`src/rtl/clmul_sequencer.sv`:
```
// Shared RISC-V constants and the ALU operation encoding, followed by the
// multi-cycle carry-less multiply sequencer that sits beside the single-cycle ALU.
package riscv_pkg;

  parameter int unsigned WIDTH = 64;

  typedef enum logic [6:0] {
    ALU_ADD    = 7'd0,
    ALU_SUB    = 7'd1,
    ALU_XOR    = 7'd2,
    ALU_OR     = 7'd3,
    ALU_AND    = 7'd4,
    ALU_SLL    = 7'd5,
    ALU_SRL    = 7'd6,
    ALU_SRA    = 7'd7,
    ALU_SLT    = 7'd8,
    ALU_SLTU   = 7'd9,
    ALU_CLMUL  = 7'd10,
    ALU_CLMULH = 7'd11,
    ALU_CLMULR = 7'd12
  } op_alu_e;

endpackage

module clmul_sequencer #(
  parameter int unsigned WIDTH          = riscv_pkg::WIDTH,
  parameter int unsigned BITS_PER_CYCLE = 4
) (
  input  logic             clk,
  input  logic             rst,
  input  logic             req_valid_i,
  output logic             req_ready_o,
  input  logic [6:0]       req_op_i,
  input  logic [WIDTH-1:0] req_a_i,
  input  logic [WIDTH-1:0] req_b_i,
  input  logic             flush_i,
  output logic             rsp_valid_o,
  input  logic             rsp_ready_i,
  output logic [WIDTH-1:0] rsp_result_o,
  output logic             rsp_err_o,
  output logic             busy_o
);

  localparam int unsigned N     = WIDTH / BITS_PER_CYCLE;
  localparam int unsigned CNT_W = (N > 1) ? $clog2(N) : 1;

  localparam logic [1:0] S_IDLE = 2'd0;
  localparam logic [1:0] S_RUN  = 2'd1;
  localparam logic [1:0] S_DONE = 2'd2;

  if (BITS_PER_CYCLE == 0 || (WIDTH % BITS_PER_CYCLE) != 0) begin : g_bad_cfg
    $error("clmul_sequencer: BITS_PER_CYCLE must divide WIDTH");
  end

  logic [1:0]         state;
  logic [2*WIDTH-1:0] a;
  logic [WIDTH-1:0]   b;
  logic [6:0]         op;
  logic [2*WIDTH-1:0] prod;
  logic [CNT_W-1:0]   cnt;
  logic [WIDTH-1:0]   result;
  logic               err;

  logic [2*WIDTH-1:0] prod_step;
  logic [WIDTH-1:0]   sel;
  logic               last;
  logic               req_is_clmul;

  assign req_is_clmul = (req_op_i == riscv_pkg::ALU_CLMUL)  ||
                        (req_op_i == riscv_pkg::ALU_CLMULH) ||
                        (req_op_i == riscv_pkg::ALU_CLMULR);

  assign last = (cnt == CNT_W'(N - 1));

  // a is pre-shifted left and b shifted right each cycle, so bit i of b here
  // is rs2 bit cnt*BITS_PER_CYCLE+i and a already carries that base shift.
  always_comb begin
    prod_step = prod;
    for (int unsigned i = 0; i < BITS_PER_CYCLE; i++) begin
      if (b[i]) begin
        prod_step = prod_step ^ (a << i);
      end
    end
  end

  always_comb begin
    sel = '0;
    case (op)
      riscv_pkg::ALU_CLMUL:  sel = prod_step[WIDTH-1:0];
      riscv_pkg::ALU_CLMULH: sel = prod_step[2*WIDTH-1:WIDTH];
      riscv_pkg::ALU_CLMULR: sel = prod_step[2*WIDTH-2:WIDTH-1];
      default:               sel = '0;
    endcase
  end

  always_ff @(posedge clk) begin
    if (rst) begin
      state  <= S_IDLE;
      a      <= '0;
      b      <= '0;
      op     <= '0;
      prod   <= '0;
      cnt    <= '0;
      result <= '0;
      err    <= 1'b0;
    end else if (flush_i) begin
      state <= S_IDLE;
    end else begin
      case (state)
        S_IDLE: begin
          if (req_valid_i) begin
            a    <= {{WIDTH{1'b0}}, req_a_i};
            b    <= req_b_i;
            op   <= req_op_i;
            prod <= '0;
            cnt  <= '0;
            if (req_is_clmul) begin
              state <= S_RUN;
              err   <= 1'b0;
            end else begin
              state  <= S_DONE;
              err    <= 1'b1;
              result <= '0;
            end
          end
        end
        S_RUN: begin
          prod <= prod_step;
          a    <= a << BITS_PER_CYCLE;
          b    <= b >> BITS_PER_CYCLE;
          cnt  <= cnt + CNT_W'(1);
          if (last) begin
            state  <= S_DONE;
            result <= sel;
          end
        end
        S_DONE: begin
          if (rsp_ready_i) begin
            state <= S_IDLE;
          end
        end
        default: state <= S_IDLE;
      endcase
    end
  end

  assign req_ready_o  = !rst && (state == S_IDLE) && !flush_i;
  assign rsp_valid_o  = !rst && (state == S_DONE);
  assign busy_o       = !rst && (state != S_IDLE);
  assign rsp_err_o    = !rst && err;
  assign rsp_result_o = rst ? '0 : result;

endmodule

```
`config.mk`:
```
export PLATFORM = asap7
export DESIGN_NAME = clmul_sequencer
export DESIGN_NICKNAME = d
export VERILOG_FILES = /design/src/rtl/clmul_sequencer.sv
export SDC_FILE = /design/constraint.sdc
export NUM_CORES = 1
export LEC_CHECK = 0
export BUFFER_PORTS_ARGS = -buffer_cell BUFx2_ASAP7_75t_R
export CORE_MARGIN = 1.2
export CORE_UTILIZATION = 65
export CORNER = BC
export CTS_CLUSTER_DIAMETER = 15
export DETAILED_ROUTE_END_ITERATION = 10
export MAX_ROUTING_LAYER = M5
export PLACE_DENSITY = 0.88
export SYNTH_ARGS = -nofsm -noshare
export SYNTH_HDL_FRONTEND = slang
export SYNTH_SLANG_ARGS = --single-unit
```
`constraint.sdc`:
```
# times in ps, capacitances in fF
create_clock -name clk -period 581 [get_ports clk]
set_input_delay 58.1 -clock clk [delete_from_list [all_inputs] [get_ports clk]]
set_output_delay 58.1 -clock clk [all_outputs]
set_load 1 [all_outputs]
```
==> metrics.csv, run 1 <==
stage;metric;value;unit
worst_setup_path;cell family with most CP delay;buffers and inverters;
yosys;flop and latch count out of synthesis;398;
drt;Via density;7.93;
power_and_ir_drop;switching share of total power;26.9;%
status;status;finished with violations;
floorplan;Die Area;756;µm²
power_and_ir_drop;internal power;1.57;mW
sta;Worst Tran Pin Value;384;ps
worst_hold_path;hold crit path type;input pin to register;
job;max_cap viols;0;
power_and_ir_drop;total power;2.15;mW
power_and_ir_drop;Peak VDD IR;3020;µV
floorplan;Die Wd;27.5;µm
worst_setup_path;Reg2Reg Depth;5;
cells_and_area;share of post-route cells with drive strength above 1;39.4;%
cells_and_area;Nets;2980;
yosys;largest family of logic cells by synthesized area;simple AND/OR/NAND/NOR gates;
sta;minimum clock period;366;ps
power_and_ir_drop;Clock Power Share;36.0;%
yosys;Syn Inst Count;2938;
yosys;FFs w/ async S/R, synth;0;%
worst_setup_path;startpoint types;input pin;
yosys;simple-gate share of the synthesized area;21.2;%
floorplan;num rows;92;
yosys;predominant post-synthesis flop cell;DFFHQNx1;
worst_setup_path;crit-path most repeated cell;BUFx2;
global_route;grt ovf;0;
worst_hold_path;worst hold path startpoint;rsp_ready_i;
place;Placed Cells;2998;
worst_hold_path;hold path depth;3;
drt;first drt pass iteration count;4;
yosys;most frequent cell after synthesis;DFFHQNx1;
cells_and_area;Final Instance Count excl. Fillers;3039;
worst_setup_path;Worst path slowest cell;NOR2x1;
status;failing checks;max-slew violations;
drt;DR vias;24098;
worst_setup_path;reg-to-reg setup timing slack;232;ps
sta;FMAX;2740;MHz
place;DP HPWL;4910;µm
floorplan;I/O pin cnt;208;
cells_and_area;n_diodes;0;
cts;H-tree depth;1;
drt;Post-Route WL;7340;µm
worst_setup_path;WP data arrival;307;ps
worst_setup_path;max incr delay on CP;37;ps
floorplan;Initial Util;65.8;%
cts;CTS clock-pin slew for the worst setup and hold paths;16;ps
drt;average wire per standard cell;2.41;µm
drt;final antenna-violating net count;0;
worst_setup_path;Reg-to-Reg Start;state[1]$_SDFFE_PP0P_;
floorplan;Core Area;622;µm²
place;port buffer count;207;
yosys;post-synthesis compound-gate area fraction;20.9;%
sta;Final Hold Fails;0;
power_and_ir_drop;Power Dens Cells;5190;mW/mm²
worst_setup_path;Reg-to-Reg End;prod[27]$_SDFFE_PP0P_;
worst_setup_path;Critical path buffers and inverters;4;
yosys;register area share after synthesis;28.3;%
cts;Max clock buf depth;3;
cts;Root Driver;BUFx8;
yosys;warnings from Yosys;1;
yosys;top post-synthesis cells by area;DFFHQNx1 (28%), XNOR2x1 (14%), NOR2x1 (8.1%);
power_and_ir_drop;Comb power frac;12.0;%
global_route;vias in the first global route;23262;
sta;setup ws final;215;ps
power_and_ir_drop;Sw Pwr;0.577;mW
sta;Max-Slew Margin vs Limit;-20.1;%
power_and_ir_drop;leak pwr;263;nW
worst_setup_path;CP max FO;98;
worst_setup_path;CP endpoint kind;output pin;
yosys;adder-cell area share of the yosys netlist;0;%
yosys;Post-synth top cells;DFFHQNx1 (398), NOR2x1 (380), XNOR2x1 (333);
worst_setup_path;critical path, cell by cell;BUFx2 -> BUFx5 -> BUFx6f -> NOR2x1 -> BUFx2;
yosys;synthesized area per cell;0.139;µm²
power_and_ir_drop;Reg power frac;52.0;%
worst_setup_path;CP Class;input pin to output pin;
sta;setup TNS;0;ps
sta;worst clock skew;8.34;ps
cells_and_area;final design utilization;66.5;%
yosys;post-synth net total;3078;
yosys;Yosys cell types;34;
worst_setup_path;Required @ worst endpoint;523;ps
cells_and_area;Syn-to-layout area delta;0.982;%
yosys;synthesized cell area;410;µm²
global_route;pin count of the biggest net entering global routing;126;
yosys;largest area contributor in the netlist;DFFHQNx1;
cts;# clock sinks;398;
yosys;xor/xnor share of the synthesized area;21.0;%
cts;Post-CTS Setup Bufs;0;
floorplan;die span in y;27.5;µm
place;GPL Wtd Cong;0.605;
cts;worst skew pair latency;73;ps
place;post-place setup slack;241;ps
global_route;first-pass GRT wire length;11900;µm
global_route;GRT Overall Usage;15.0;%
drt;Iter 0 DRT Violations;584;
worst_hold_path;Worst Hold Path EP;state[1]$_SDFFE_PP0P_;
cts;Post-CTS Resized;0;
yosys;top cell type's share of synthesized area;28.3;%
sta;final cycle utilization of the critical path;62.9;%
sta;RSZ-0062 raised after global routing;false;
cts;CTS Buf Count;22;
drt;drc violations;0;
sta;final count of negative-setup-slack endpoints;0;
cts;CTS tree;done;
sta;Slew Limit Fails;94;
[metrics by stage]
step | instance area, µm² | hold slack [ps]
floorplan | 410 | 38.2
global placement | 405 | 39.4
detailed placement | 405 | 39.3
CTS | 414 | 2.48
global route | 414 | 1.71
finish | 414 | 5.59
[power groups by stage]
stage | Combinational, mW | Clock [mW] | Sequential [mW]
5_1_grt | 0.268 | 0.803 | 1.12
2_1_floorplan | 0.277 | 0 | 1.11
3_3_place_gp | 0.251 | 0 | 1.15
6_report | 0.259 | 0.772 | 1.12
3_5_place_dp | 0.254 | 0 | 1.15
4_1_cts | 0.255 | 0.775 | 1.12
[registers in the layout, summed over array words and instances (netlist names)]
| name | flops |
|---|---|
| a | 128 |
| result | 64 |
| b | 64 |
| prod | 128 |
| state | 2 |
| op | 7 |
| err | 1 |
| cnt | 4 |
[area by class of cell]
type	count	area (µm²)
multi-input cells	2040	258
well taps	184	5.37
flip-flops and latches	398	116
inverters	142	6.24
clock buffers	33	8.21
repair buffers	236	18.7
fillers	2873	209
clock inverters	6	0.539
[cell families (layout without fill, tap and decap cells)]
kind of cell,Yosys count,after routing
XOR/XNOR,506,506
AO/OA/AOI/OAI,596,596
buffers and inverters,500,417
flip-flops,398,398
AND/OR/NAND/NOR,938,938
[layer usage]
layer | vias to the layer above | share of wire, % | wire, µm | GRT usage [%]
M7 | - | 0 | 0 | -
M6 | 0 | 0 | 0 | -
M5 | 0 | 2.0 | 144 | 1.61
M4 | 145 | 9.7 | 709 | 1.99
M3 | 1438 | 51 | 3760 | 24.4
M2 | 13590 | 37 | 2720 | 27.9
M1 | 8925 | - | - | -
[worst register-to-register path, delay by kind of cell, from the launching register on]
family                 cells  stage delay (ps)
AO/OA/AOI/OAI              2              188
flip-flops                 1               60
buffers and inverters      1               52
AND/OR/NAND/NOR            2               36
[worst max-delay path by stage]
stage / from / to / slack, ps / cells past startpoint
detailed placement: flush_i / result[33]$_SDFFE_PP0P_ / 241 / 6
global route: state[0]$_SDFFE_PP0P_ / a[30]$_SDFFE_PP0P_ / 234 / 5
finish: rst / rsp_result_o[33] / 215 / 5
CTS: state[1]$_SDFFE_PP0P_ / result[26]$_SDFFE_PP0P_ / 247 / 6
floorplan: rst / busy_o / 353 / 5
global placement: flush_i / result[33]$_SDFFE_PP0P_ / 246 / 6
[timing repair]
action,4_1_cts,5_1_grt
endpoints found under the hold margin,7,0
hold buffers,2,0
setup endpoints to repair,0,0
[layout by cell type, fill, tap and decap left out, types with 2 or more instances in the layout]
| cell | n |
|---|---|
| OA211x2 | 129 |
| AND3x1 | 10 |
| OR4x1 | 2 |
| NOR2x2 | 78 |
| AOI21x1 | 3 |
| AOI211x1 | 122 |
| NAND2x1 | 133 |
| AO22x1 | 124 |
| BUFx2 | 211 |
| AND4x1 | 2 |
| OR2x2 | 125 |
| AND2x2 | 197 |
| BUFx12 | 2 |
| OA21x2 | 13 |
| DFFHQNx1 | 394 |
| BUFx3 | 9 |
| XNOR2x2 | 173 |
| BUFx6f | 18 |
| BUFx8 | 3 |
| BUFx16f | 20 |
| DFFHQNx3 | 3 |
| AO32x1 | 2 |
| INVx1 | 141 |
| XNOR2x1 | 333 |
| NOR2x1 | 380 |
| AO21x1 | 7 |
| AO222x2 | 62 |
| OAI22x1 | 68 |
| OR3x1 | 5 |
| BUFx4f | 5 |
| AO22x2 | 62 |
| INVx3 | 5 |
Note: power is estimated with default switching activity, not from simulation.
==> run 2, diff against run 1 <==
--- a/config.mk
+++ b/config.mk
@@ -7,12 +7,12 @@
 export LEC_CHECK = 0
 export BUFFER_PORTS_ARGS = -buffer_cell BUFx2_ASAP7_75t_R
 export CORE_MARGIN = 1.2
-export CORE_UTILIZATION = 65
+export CORE_UTILIZATION = 56
 export CORNER = BC
 export CTS_CLUSTER_DIAMETER = 15
 export DETAILED_ROUTE_END_ITERATION = 10
 export MAX_ROUTING_LAYER = M5
-export PLACE_DENSITY = 0.88
+export PLACE_DENSITY = 0.8
 export SYNTH_ARGS = -nofsm -noshare
 export SYNTH_HDL_FRONTEND = slang
 export SYNTH_SLANG_ARGS = --single-unit
==> constraint.sdc (replaced) <==
# times in ps, capacitances in fF
create_clock -name clk -period 330 [get_ports clk]
set_input_delay 33 -clock clk [delete_from_list [all_inputs] [get_ports clk]]
set_output_delay 33 -clock clk [all_outputs]
set_load 1 [all_outputs]
==> metrics.csv, run 2 (synthesized netlist as in run 1, its figures left out) <==
stage;metric;value;unit;change
status;status;finished with violations;;unchanged
status;failing checks;max-slew violations;;unchanged
cts;CTS clock-pin slew for the worst setup and hold paths;14;ps;was 16 ps
cts;Post-CTS Resized;0;;unchanged
power_and_ir_drop;Power Dens Cells;9020;mW/mm²;was 5190 mW/mm²
global_route;global-route track usage on M2;27.2;%;was 27.9%
worst_setup_path;Reg-to-Reg End;a[24]$_SDFFE_PP0P_;;was prod[27]$_SDFFE_PP0P_
job;max_cap viols;0;;unchanged
sta;final cycle utilization of the critical path;85.9;%;
global_route;first-pass GRT wire length;13200;µm;was 11900 µm
power_and_ir_drop;leak pwr;281;nW;was 263 nW
global_route;global route hottest layer;M2;;unchanged
worst_hold_path;hold crit path type;input pin to register;;unchanged
global_route;grt ovf;0;;unchanged
cells_and_area;n_diodes;0;;unchanged
drt;first drt pass iteration count;4;;unchanged
floorplan;I/O pin cnt;208;;unchanged
sta;RSZ-0062 raised after global routing;false;;unchanged
global_route;pin count of the biggest net entering global routing;120;;was 126
worst_setup_path;Reg2Reg Depth;6;;was 5
drt;Iter 0 DRT Violations;644;;was 584
global_route;M4 Track Usage GR;2.25;%;was 1.99%
cells_and_area;biggest regs;a x128, prod x128;;unchanged
worst_hold_path;worst hold path startpoint;req_a_i[57];;was rsp_ready_i
worst_setup_path;Reg-to-Reg Start;state[0]$_SDFFE_PP0P_;;was state[1]$_SDFFE_PP0P_
global_route;M3 Usage GRT;24.7;%;was 24.4%
global_route;GRT Overall Usage;14.9;%;was 15.0%
cts;H-tree depth;1;;unchanged
worst_hold_path;Worst Hold Path EP;a[57]$_SDFFE_PP0P_;;was state[1]$_SDFFE_PP0P_
drt;drc violations;0;;unchanged
drt;final antenna-violating net count;0;;unchanged
cts;Post-CTS Setup Bufs;0;;unchanged
place;Area after DPL;411;µm²;was 405 µm²
cts;CTS Buf Count;23;;was 22
sta;Max-Slew Margin vs Limit;-9.43;%;was -20.1%
sta;setup TNS;0;ps;unchanged
floorplan;Core Area;722;µm²;was 622 µm²
cells_and_area;Syn-to-layout area delta;7.55;%;was 0.982%
sta;final count of negative-setup-slack endpoints;0;;unchanged
drt;DR vias;25833;;was 24.1k
floorplan;Die Area;867;µm²;was 756 µm²
place;DP HPWL;5430;µm;was 4910 µm
drt;average wire per standard cell;2.46;µm;was 2.41 µm
cells_and_area;share of post-route cells with drive strength above 1;45.4;%;was 39.4%
worst_setup_path;Worst path slowest cell;OA211x2;;was NOR2x1
drt;Post-Route WL;8400;µm;was 7340 µm
sta;Slew Limit Fails;35;;was 94
worst_setup_path;crit-path most repeated cell;OA211x2;;was BUFx2
cts;CTS tree;done;;unchanged
sta;minimum clock period;283;ps;
cells_and_area;fin area;441;µm²;was 414 µm²
worst_setup_path;startpoint types;register;;was input pin
power_and_ir_drop;total power;3.97;mW;was 2.15 mW
cts;worst skew pair latency;76;ps;was 73 ps
cells_and_area;Nets;3293;;was 2980
sta;worst hold slack;4.04;ps;was 5.59 ps
sta;Worst Tran Pin Value;350;ps;was 384 ps
cells_and_area;most frequent cells in the layout;BUFx2 (483), DFFHQNx1 (394), NOR2x1 (380), XNOR2x1 (333), AND2x2 (197);;was DFFHQNx1 (394), NOR2x1 (380), XNOR2x1 (333), BUFx2 (211), AND2x2 (197)
drt;post-route M2 wirelength;3120;µm;was 2720 µm
drt;M4 wire len;800;µm;was 709 µm
floorplan;die span in y;29.4;µm;was 27.5 µm
global_route;vias in the first global route;24895;;was 23.3k
sta;Final Hold Fails;0;;unchanged
worst_setup_path;CP max FO;49;;was 98
sta;FMAX;3530;MHz;
cts;Root Driver;BUFx8;;unchanged
worst_setup_path;reg-to-reg setup timing slack;47;ps;was 232 ps
worst_setup_path;CP Class;register to register;;was input pin to output pin
worst_hold_path;hold path depth;5;;was 3
sta;worst clock skew;9.76;ps;was 8.34 ps
power_and_ir_drop;Peak VDD IR;6100;µV;was 3020 µV
place;port buffer count;207;;unchanged
floorplan;Initial Util;56.8;%;was 65.8%
worst_setup_path;Required @ worst endpoint;392;ps;was 523 ps
cts;# clock sinks;398;;unchanged
place;GPL Wtd Cong;0.599;;was 0.605
cts;Max clock buf depth;3;;unchanged
worst_setup_path;max incr delay on CP;58;ps;was 37 ps
worst_setup_path;WP data arrival;346;ps;was 307 ps
worst_setup_path;CP endpoint kind;register;;was output pin
worst_setup_path;critical path, cell by cell;INVx1 -> OA211x2 -> BUFx6f -> OA211x2 -> AOI211x1 -> BUFx2;;was BUFx2 -> BUFx5 -> BUFx6f -> NOR2x1 -> BUFx2
floorplan;Die Wd;29.4;µm;was 27.5 µm
floorplan;num rows;99;;was 92
drt;M3 wire len;4350;µm;was 3760 µm
drt;Via density;7.56;;was 7.93
cells_and_area;most common cell after layout, fill and taps aside;BUFx2;;was DFFHQNx1
run 2: critical path: cells and delay by family, from the launching register on:
kind	cells	cell delay (ps)
AO/OA/AOI/OAI	3	114
buffers and inverters	3	80
flip-flops	1	54
run 2: where the power goes:
part	internal [mW]	switching, mW	leakage, nW	total [mW]
combinational	0.253	0.305	206	0.559
sequential	1.87	0.0777	65.6	1.95
clock	0.762	0.703	9.37	1.46
run 2: layout make-up:
class	count	area, µm²
clock buffer	30	8.59
fill	3352	281
inverter	142	6.24
tap	248	7.23
clock inverter	12	1.06
sequential	398	116
timing repair buffer	548	42.8
multi-input combinational	2040	258
run 2: what timing repair did:
item / 4_1_cts / 5_1_grt
hold endpoints to repair: 138 / 0
hold buffers: 276 / 0
endpoints found under the setup margin: 0 / 0
run 2: stage by stage:
step | setup slack, ps | instances | util, %
floorplan | 119 | 2938 | -
global placement | 75.9 | 3100 | 56.9
CTS | 63.7 | 3418 | 61.0
detailed placement | 72.8 | 3100 | 56.9
finish | 46.6 | 3418 | 61.0
global route | 41.9 | 3418 | 61.0
run 2: worst max path at each step:
| stage | start | endpoint | slack [ps] | depth (start not counted) |
|---|---|---|---|---|
| floorplan | state[0]$_SDFFE_PP0P_ | a[2]$_SDFFE_PP0P_ | 119 | 7 |
| global placement | op[3]$_SDFFE_PP0P_ | result[15]$_SDFFE_PP0P_ | 76 | 7 |
| detailed placement | b[0]$_SDFFE_PP0P_ | result[22]$_SDFFE_PP0P_ | 73 | 7 |
| CTS | state[0]$_SDFFE_PP0P_ | a[26]$_SDFFE_PP0P_ | 64 | 6 |
| global route | state[0]$_SDFFE_PP0P_ | a[28]$_SDFFE_PP0P_ | 42 | 6 |
| finish | state[0]$_SDFFE_PP0P_ | a[24]$_SDFFE_PP0P_ | 47 | 6 |
run 2: metal layers:
layer  share of wire [%]  vias to the layer above
M4                   9.5                      139
M1                     -                     9559
M7                     0                        -
M3                    52                     1476
M6                     0                        0
M2                    37                    14659
M5                   1.6                        0
==> run 3, diff against run 2 <==
--- a/config.mk
+++ b/config.mk
@@ -11,6 +11,7 @@
 export CORNER = BC
 export CTS_CLUSTER_DIAMETER = 15
 export DETAILED_ROUTE_END_ITERATION = 10
+export GPL_TIMING_DRIVEN = 0
 export MAX_ROUTING_LAYER = M5
 export PLACE_DENSITY = 0.8
 export SYNTH_ARGS = -nofsm -noshare
==> metrics.csv, run 3 (synthesized netlist as in run 1, its figures left out) <==
stage;metric;value;unit;change
power_and_ir_drop;Peak VDD IR;5620;µV;was 6100 µV
worst_setup_path;critical path, cell by cell;INVx1 -> OA211x2 -> BUFx2 -> BUFx2 -> BUFx2 -> OA211x2 -> AOI211x1;;was INVx1 -> OA211x2 -> BUFx6f -> OA211x2 -> AOI211x1 -> BUFx2
place;Area after DPL;432;µm²;was 411 µm²
cts;Post-CTS Setup Bufs;0;;unchanged
sta;final cycle utilization of the critical path;82.0;%;was 85.9%
floorplan;Core Area;722;µm²;unchanged
drt;post-route M2 wirelength;3300;µm;was 3120 µm
cts;CTS Buf Count;22;;was 23
cells_and_area;fin area;457;µm²;was 441 µm²
worst_setup_path;instance count on the critical path;7;;was 6
drt;drc violations;0;;unchanged
drt;Via density;7.42;;was 7.56
cells_and_area;Syn-to-layout area delta;11.5;%;was 7.55%
worst_hold_path;hold path depth;5;;unchanged
worst_setup_path;Critical path buffers and inverters;4;;was 3
sta;setup TNS;0;ps;unchanged
drt;first drt pass iteration count;4;;unchanged
worst_setup_path;startpoint types;register;;unchanged
cells_and_area;biggest regs;a x128, prod x128;;unchanged
global_route;first-pass GRT wire length;13900;µm;was 13200 µm
worst_setup_path;Reg2Reg Depth;7;;was 6
global_route;pin count of the biggest net entering global routing;25;;was 120
place;port buffer count;206;;was 207
global_route;vias in the first global route;25610;;was 24.9k
power_and_ir_drop;leak pwr;301;nW;was 281 nW
worst_setup_path;WP data arrival;326;ps;was 346 ps
job;max_cap viols;0;;unchanged
cts;worst skew pair latency;75;ps;was 76 ps
drt;M3 wire len;4640;µm;was 4350 µm
place;DP HPWL;6730;µm;was 5430 µm
power_and_ir_drop;total power;3.99;mW;was 3.97 mW
status;status;completed;;was finished with violations
sta;minimum clock period;270;ps;was 283 ps
drt;DR vias;27009;;was 25.8k
worst_hold_path;hold crit path type;input pin to register;;unchanged
place;GPL Wtd Cong;0.648;;was 0.599
drt;average wire per standard cell;2.47;µm;was 2.46 µm
sta;Final Hold Fails;0;;unchanged
worst_setup_path;CP startpoint;state[0]$_SDFFE_PP0P_;;unchanged
worst_setup_path;max incr delay on CP;52;ps;was 58 ps
worst_setup_path;reg-to-reg setup timing slack;60;ps;was 47 ps
cts;H-tree depth;1;;unchanged
worst_setup_path;Required @ worst endpoint;385;ps;was 392 ps
floorplan;I/O pin cnt;208;;unchanged
cts;CTS tree;done;;unchanged
floorplan;num rows;99;;unchanged
sta;RSZ-0062 raised after global routing;false;;unchanged
worst_setup_path;Worst path slowest cell;DFFHQNx1;;was OA211x2
power_and_ir_drop;Power Dens Cells;8740;mW/mm²;was 9020 mW/mm²
cells_and_area;Nets;3514;;was 3293
worst_setup_path;Reg-to-Reg Start;state[0]$_SDFFE_PP0P_;;unchanged
floorplan;Die Wd;29.4;µm;unchanged
worst_setup_path;Reg-to-Reg End;a[37]$_SDFFE_PP0P_;;was a[24]$_SDFFE_PP0P_
cts;Post-CTS Resized;0;;unchanged
cts;# clock sinks;398;;unchanged
cells_and_area;final design utilization;63.3;%;was 61.0%
sta;final count of negative-setup-slack endpoints;0;;unchanged
drt;DR top layer;M5;;unchanged
cells_and_area;n_diodes;0;;unchanged
sta;Slew Limit Fails;0;;was 35
sta;Worst Tran Pin Value;88.3;ps;was 350 ps
drt;Post-Route WL;8990;µm;was 8400 µm
cts;CTS clock-pin slew for the worst setup and hold paths;18;ps;was 14 ps
cts;Root Driver;BUFx8;;unchanged
cells_and_area;share of post-route cells with drive strength above 1;48.7;%;was 45.4%
sta;Max-Slew Margin vs Limit;72.4;%;was -9.43%
drt;Iter 0 DRT Violations;559;;was 644
cells_and_area;Final Instance Count excl. Fillers;3638;;was 3418
drt;M4 wire len;834;µm;was 800 µm
worst_setup_path;CP max FO;10;;was 49
floorplan;Die Area;867;µm²;unchanged
sta;worst clock skew;10.2;ps;was 9.76 ps
worst_setup_path;CP endpoint kind;register;;unchanged
cells_and_area;# fillers;3358;;was 3352
worst_setup_path;Worst Setup EP;a[37]$_SDFFE_PP0P_;;was a[24]$_SDFFE_PP0P_
cts;Max clock buf depth;3;;unchanged
global_route;grt ovf;0;;unchanged
drt;final antenna-violating net count;0;;unchanged
worst_setup_path;CP Class;register to register;;unchanged
floorplan;Initial Util;56.8;%;unchanged
sta;FMAX;3700;MHz;was 3530 MHz
place;Placed Cells;3392;;was 3100
cells_and_area;most common cell after layout, fill and taps aside;BUFx2;;unchanged
cells_and_area;most frequent cells in the layout;BUFx2 (737), DFFHQNx1 (398), NOR2x1 (380), XNOR2x1 (333), AND2x2 (197);;was BUFx2 (483), DFFHQNx1 (394), NOR2x1 (380), XNOR2x1 (333), AND2x2 (197)
floorplan;die span in y;29.4;µm;unchanged
worst_setup_path;cell family with most CP delay;buffers and inverters;;was compound AO/OA/AOI/OAI gates
worst_setup_path;crit-path most repeated cell;BUFx2;;was OA211x2
global_route;GRT Overall Usage;16.0;%;was 14.9%
run 3: worst register-to-register path, stage delays in order, from the launching register on:
cell      delay, ps
DFFHQNx1         52
INVx1            25
OA211x2          27
BUFx2            23
BUFx2            36
BUFx2            40
OA211x2          39
AOI211x1         11
run 3: final cells by class:
type	count	area [µm²]	area share, %
buffer	358	29.0	6.36
clock buffer	35	8.84	1.93
clock inverter	5	0.904	0.198
inverter	142	6.21	1.36
multi-input combinational	2040	258	56.6
sequential	398	116	25.4
tap	248	7.23	1.58
timing repair buffer	412	30.0	6.58
run 3: timing repair:
| action | CTS | global route |
|---|---|---|
| endpoints found under the hold margin | 138 | 1 |
| endpoints found under the setup margin | 0 | 0 |
| hold buffers | 205 | 1 |
run 3: worst min-delay path by stage:
| stage | startpoint | slack (ps) | endpoint |
|---|---|---|---|
| after floorplan | flush_i | 28 | state[1]$_SDFFE_PP0P_ |
| after global placement | b[5]$_SDFFE_PP0P_ | 39 | b[5]$_SDFFE_PP0P_ |
| after detailed placement | b[41]$_SDFFE_PP0P_ | 39 | b[41]$_SDFFE_PP0P_ |
| after CTS | req_b_i[7] | 0.03 | b[7]$_SDFFE_PP0P_ |
| after global routing | req_a_i[18] | 0.3 | a[18]$_SDFFE_PP0P_ |
| final | req_b_i[58] | 2 | b[58]$_SDFFE_PP0P_ |
run 3: stage by stage:
stage               hold WS [ps]  setup slack, ps
finish                      2.24             59.5
detailed placement          39.4             68.5
global route               0.326             50.6
global placement            39.4             73.4
floorplan                   28.3              119
CTS                       0.0253             63.9
run 3: power breakdown:
group | switching [mW] | internal (mW)
Sequential | 0.0212 | 1.87
Clock | 0.682 | 0.754
Combinational | 0.379 | 0.282
Total | 1.08 | 2.91
run 3: per-layer routing:
metal	vias to the layer above	track usage [%]
M1	10001	-
M2	15124	28.9
M3	1692	26.5
M4	192	1.99
M5	0	1.87
M6	0	-
M7	-	-
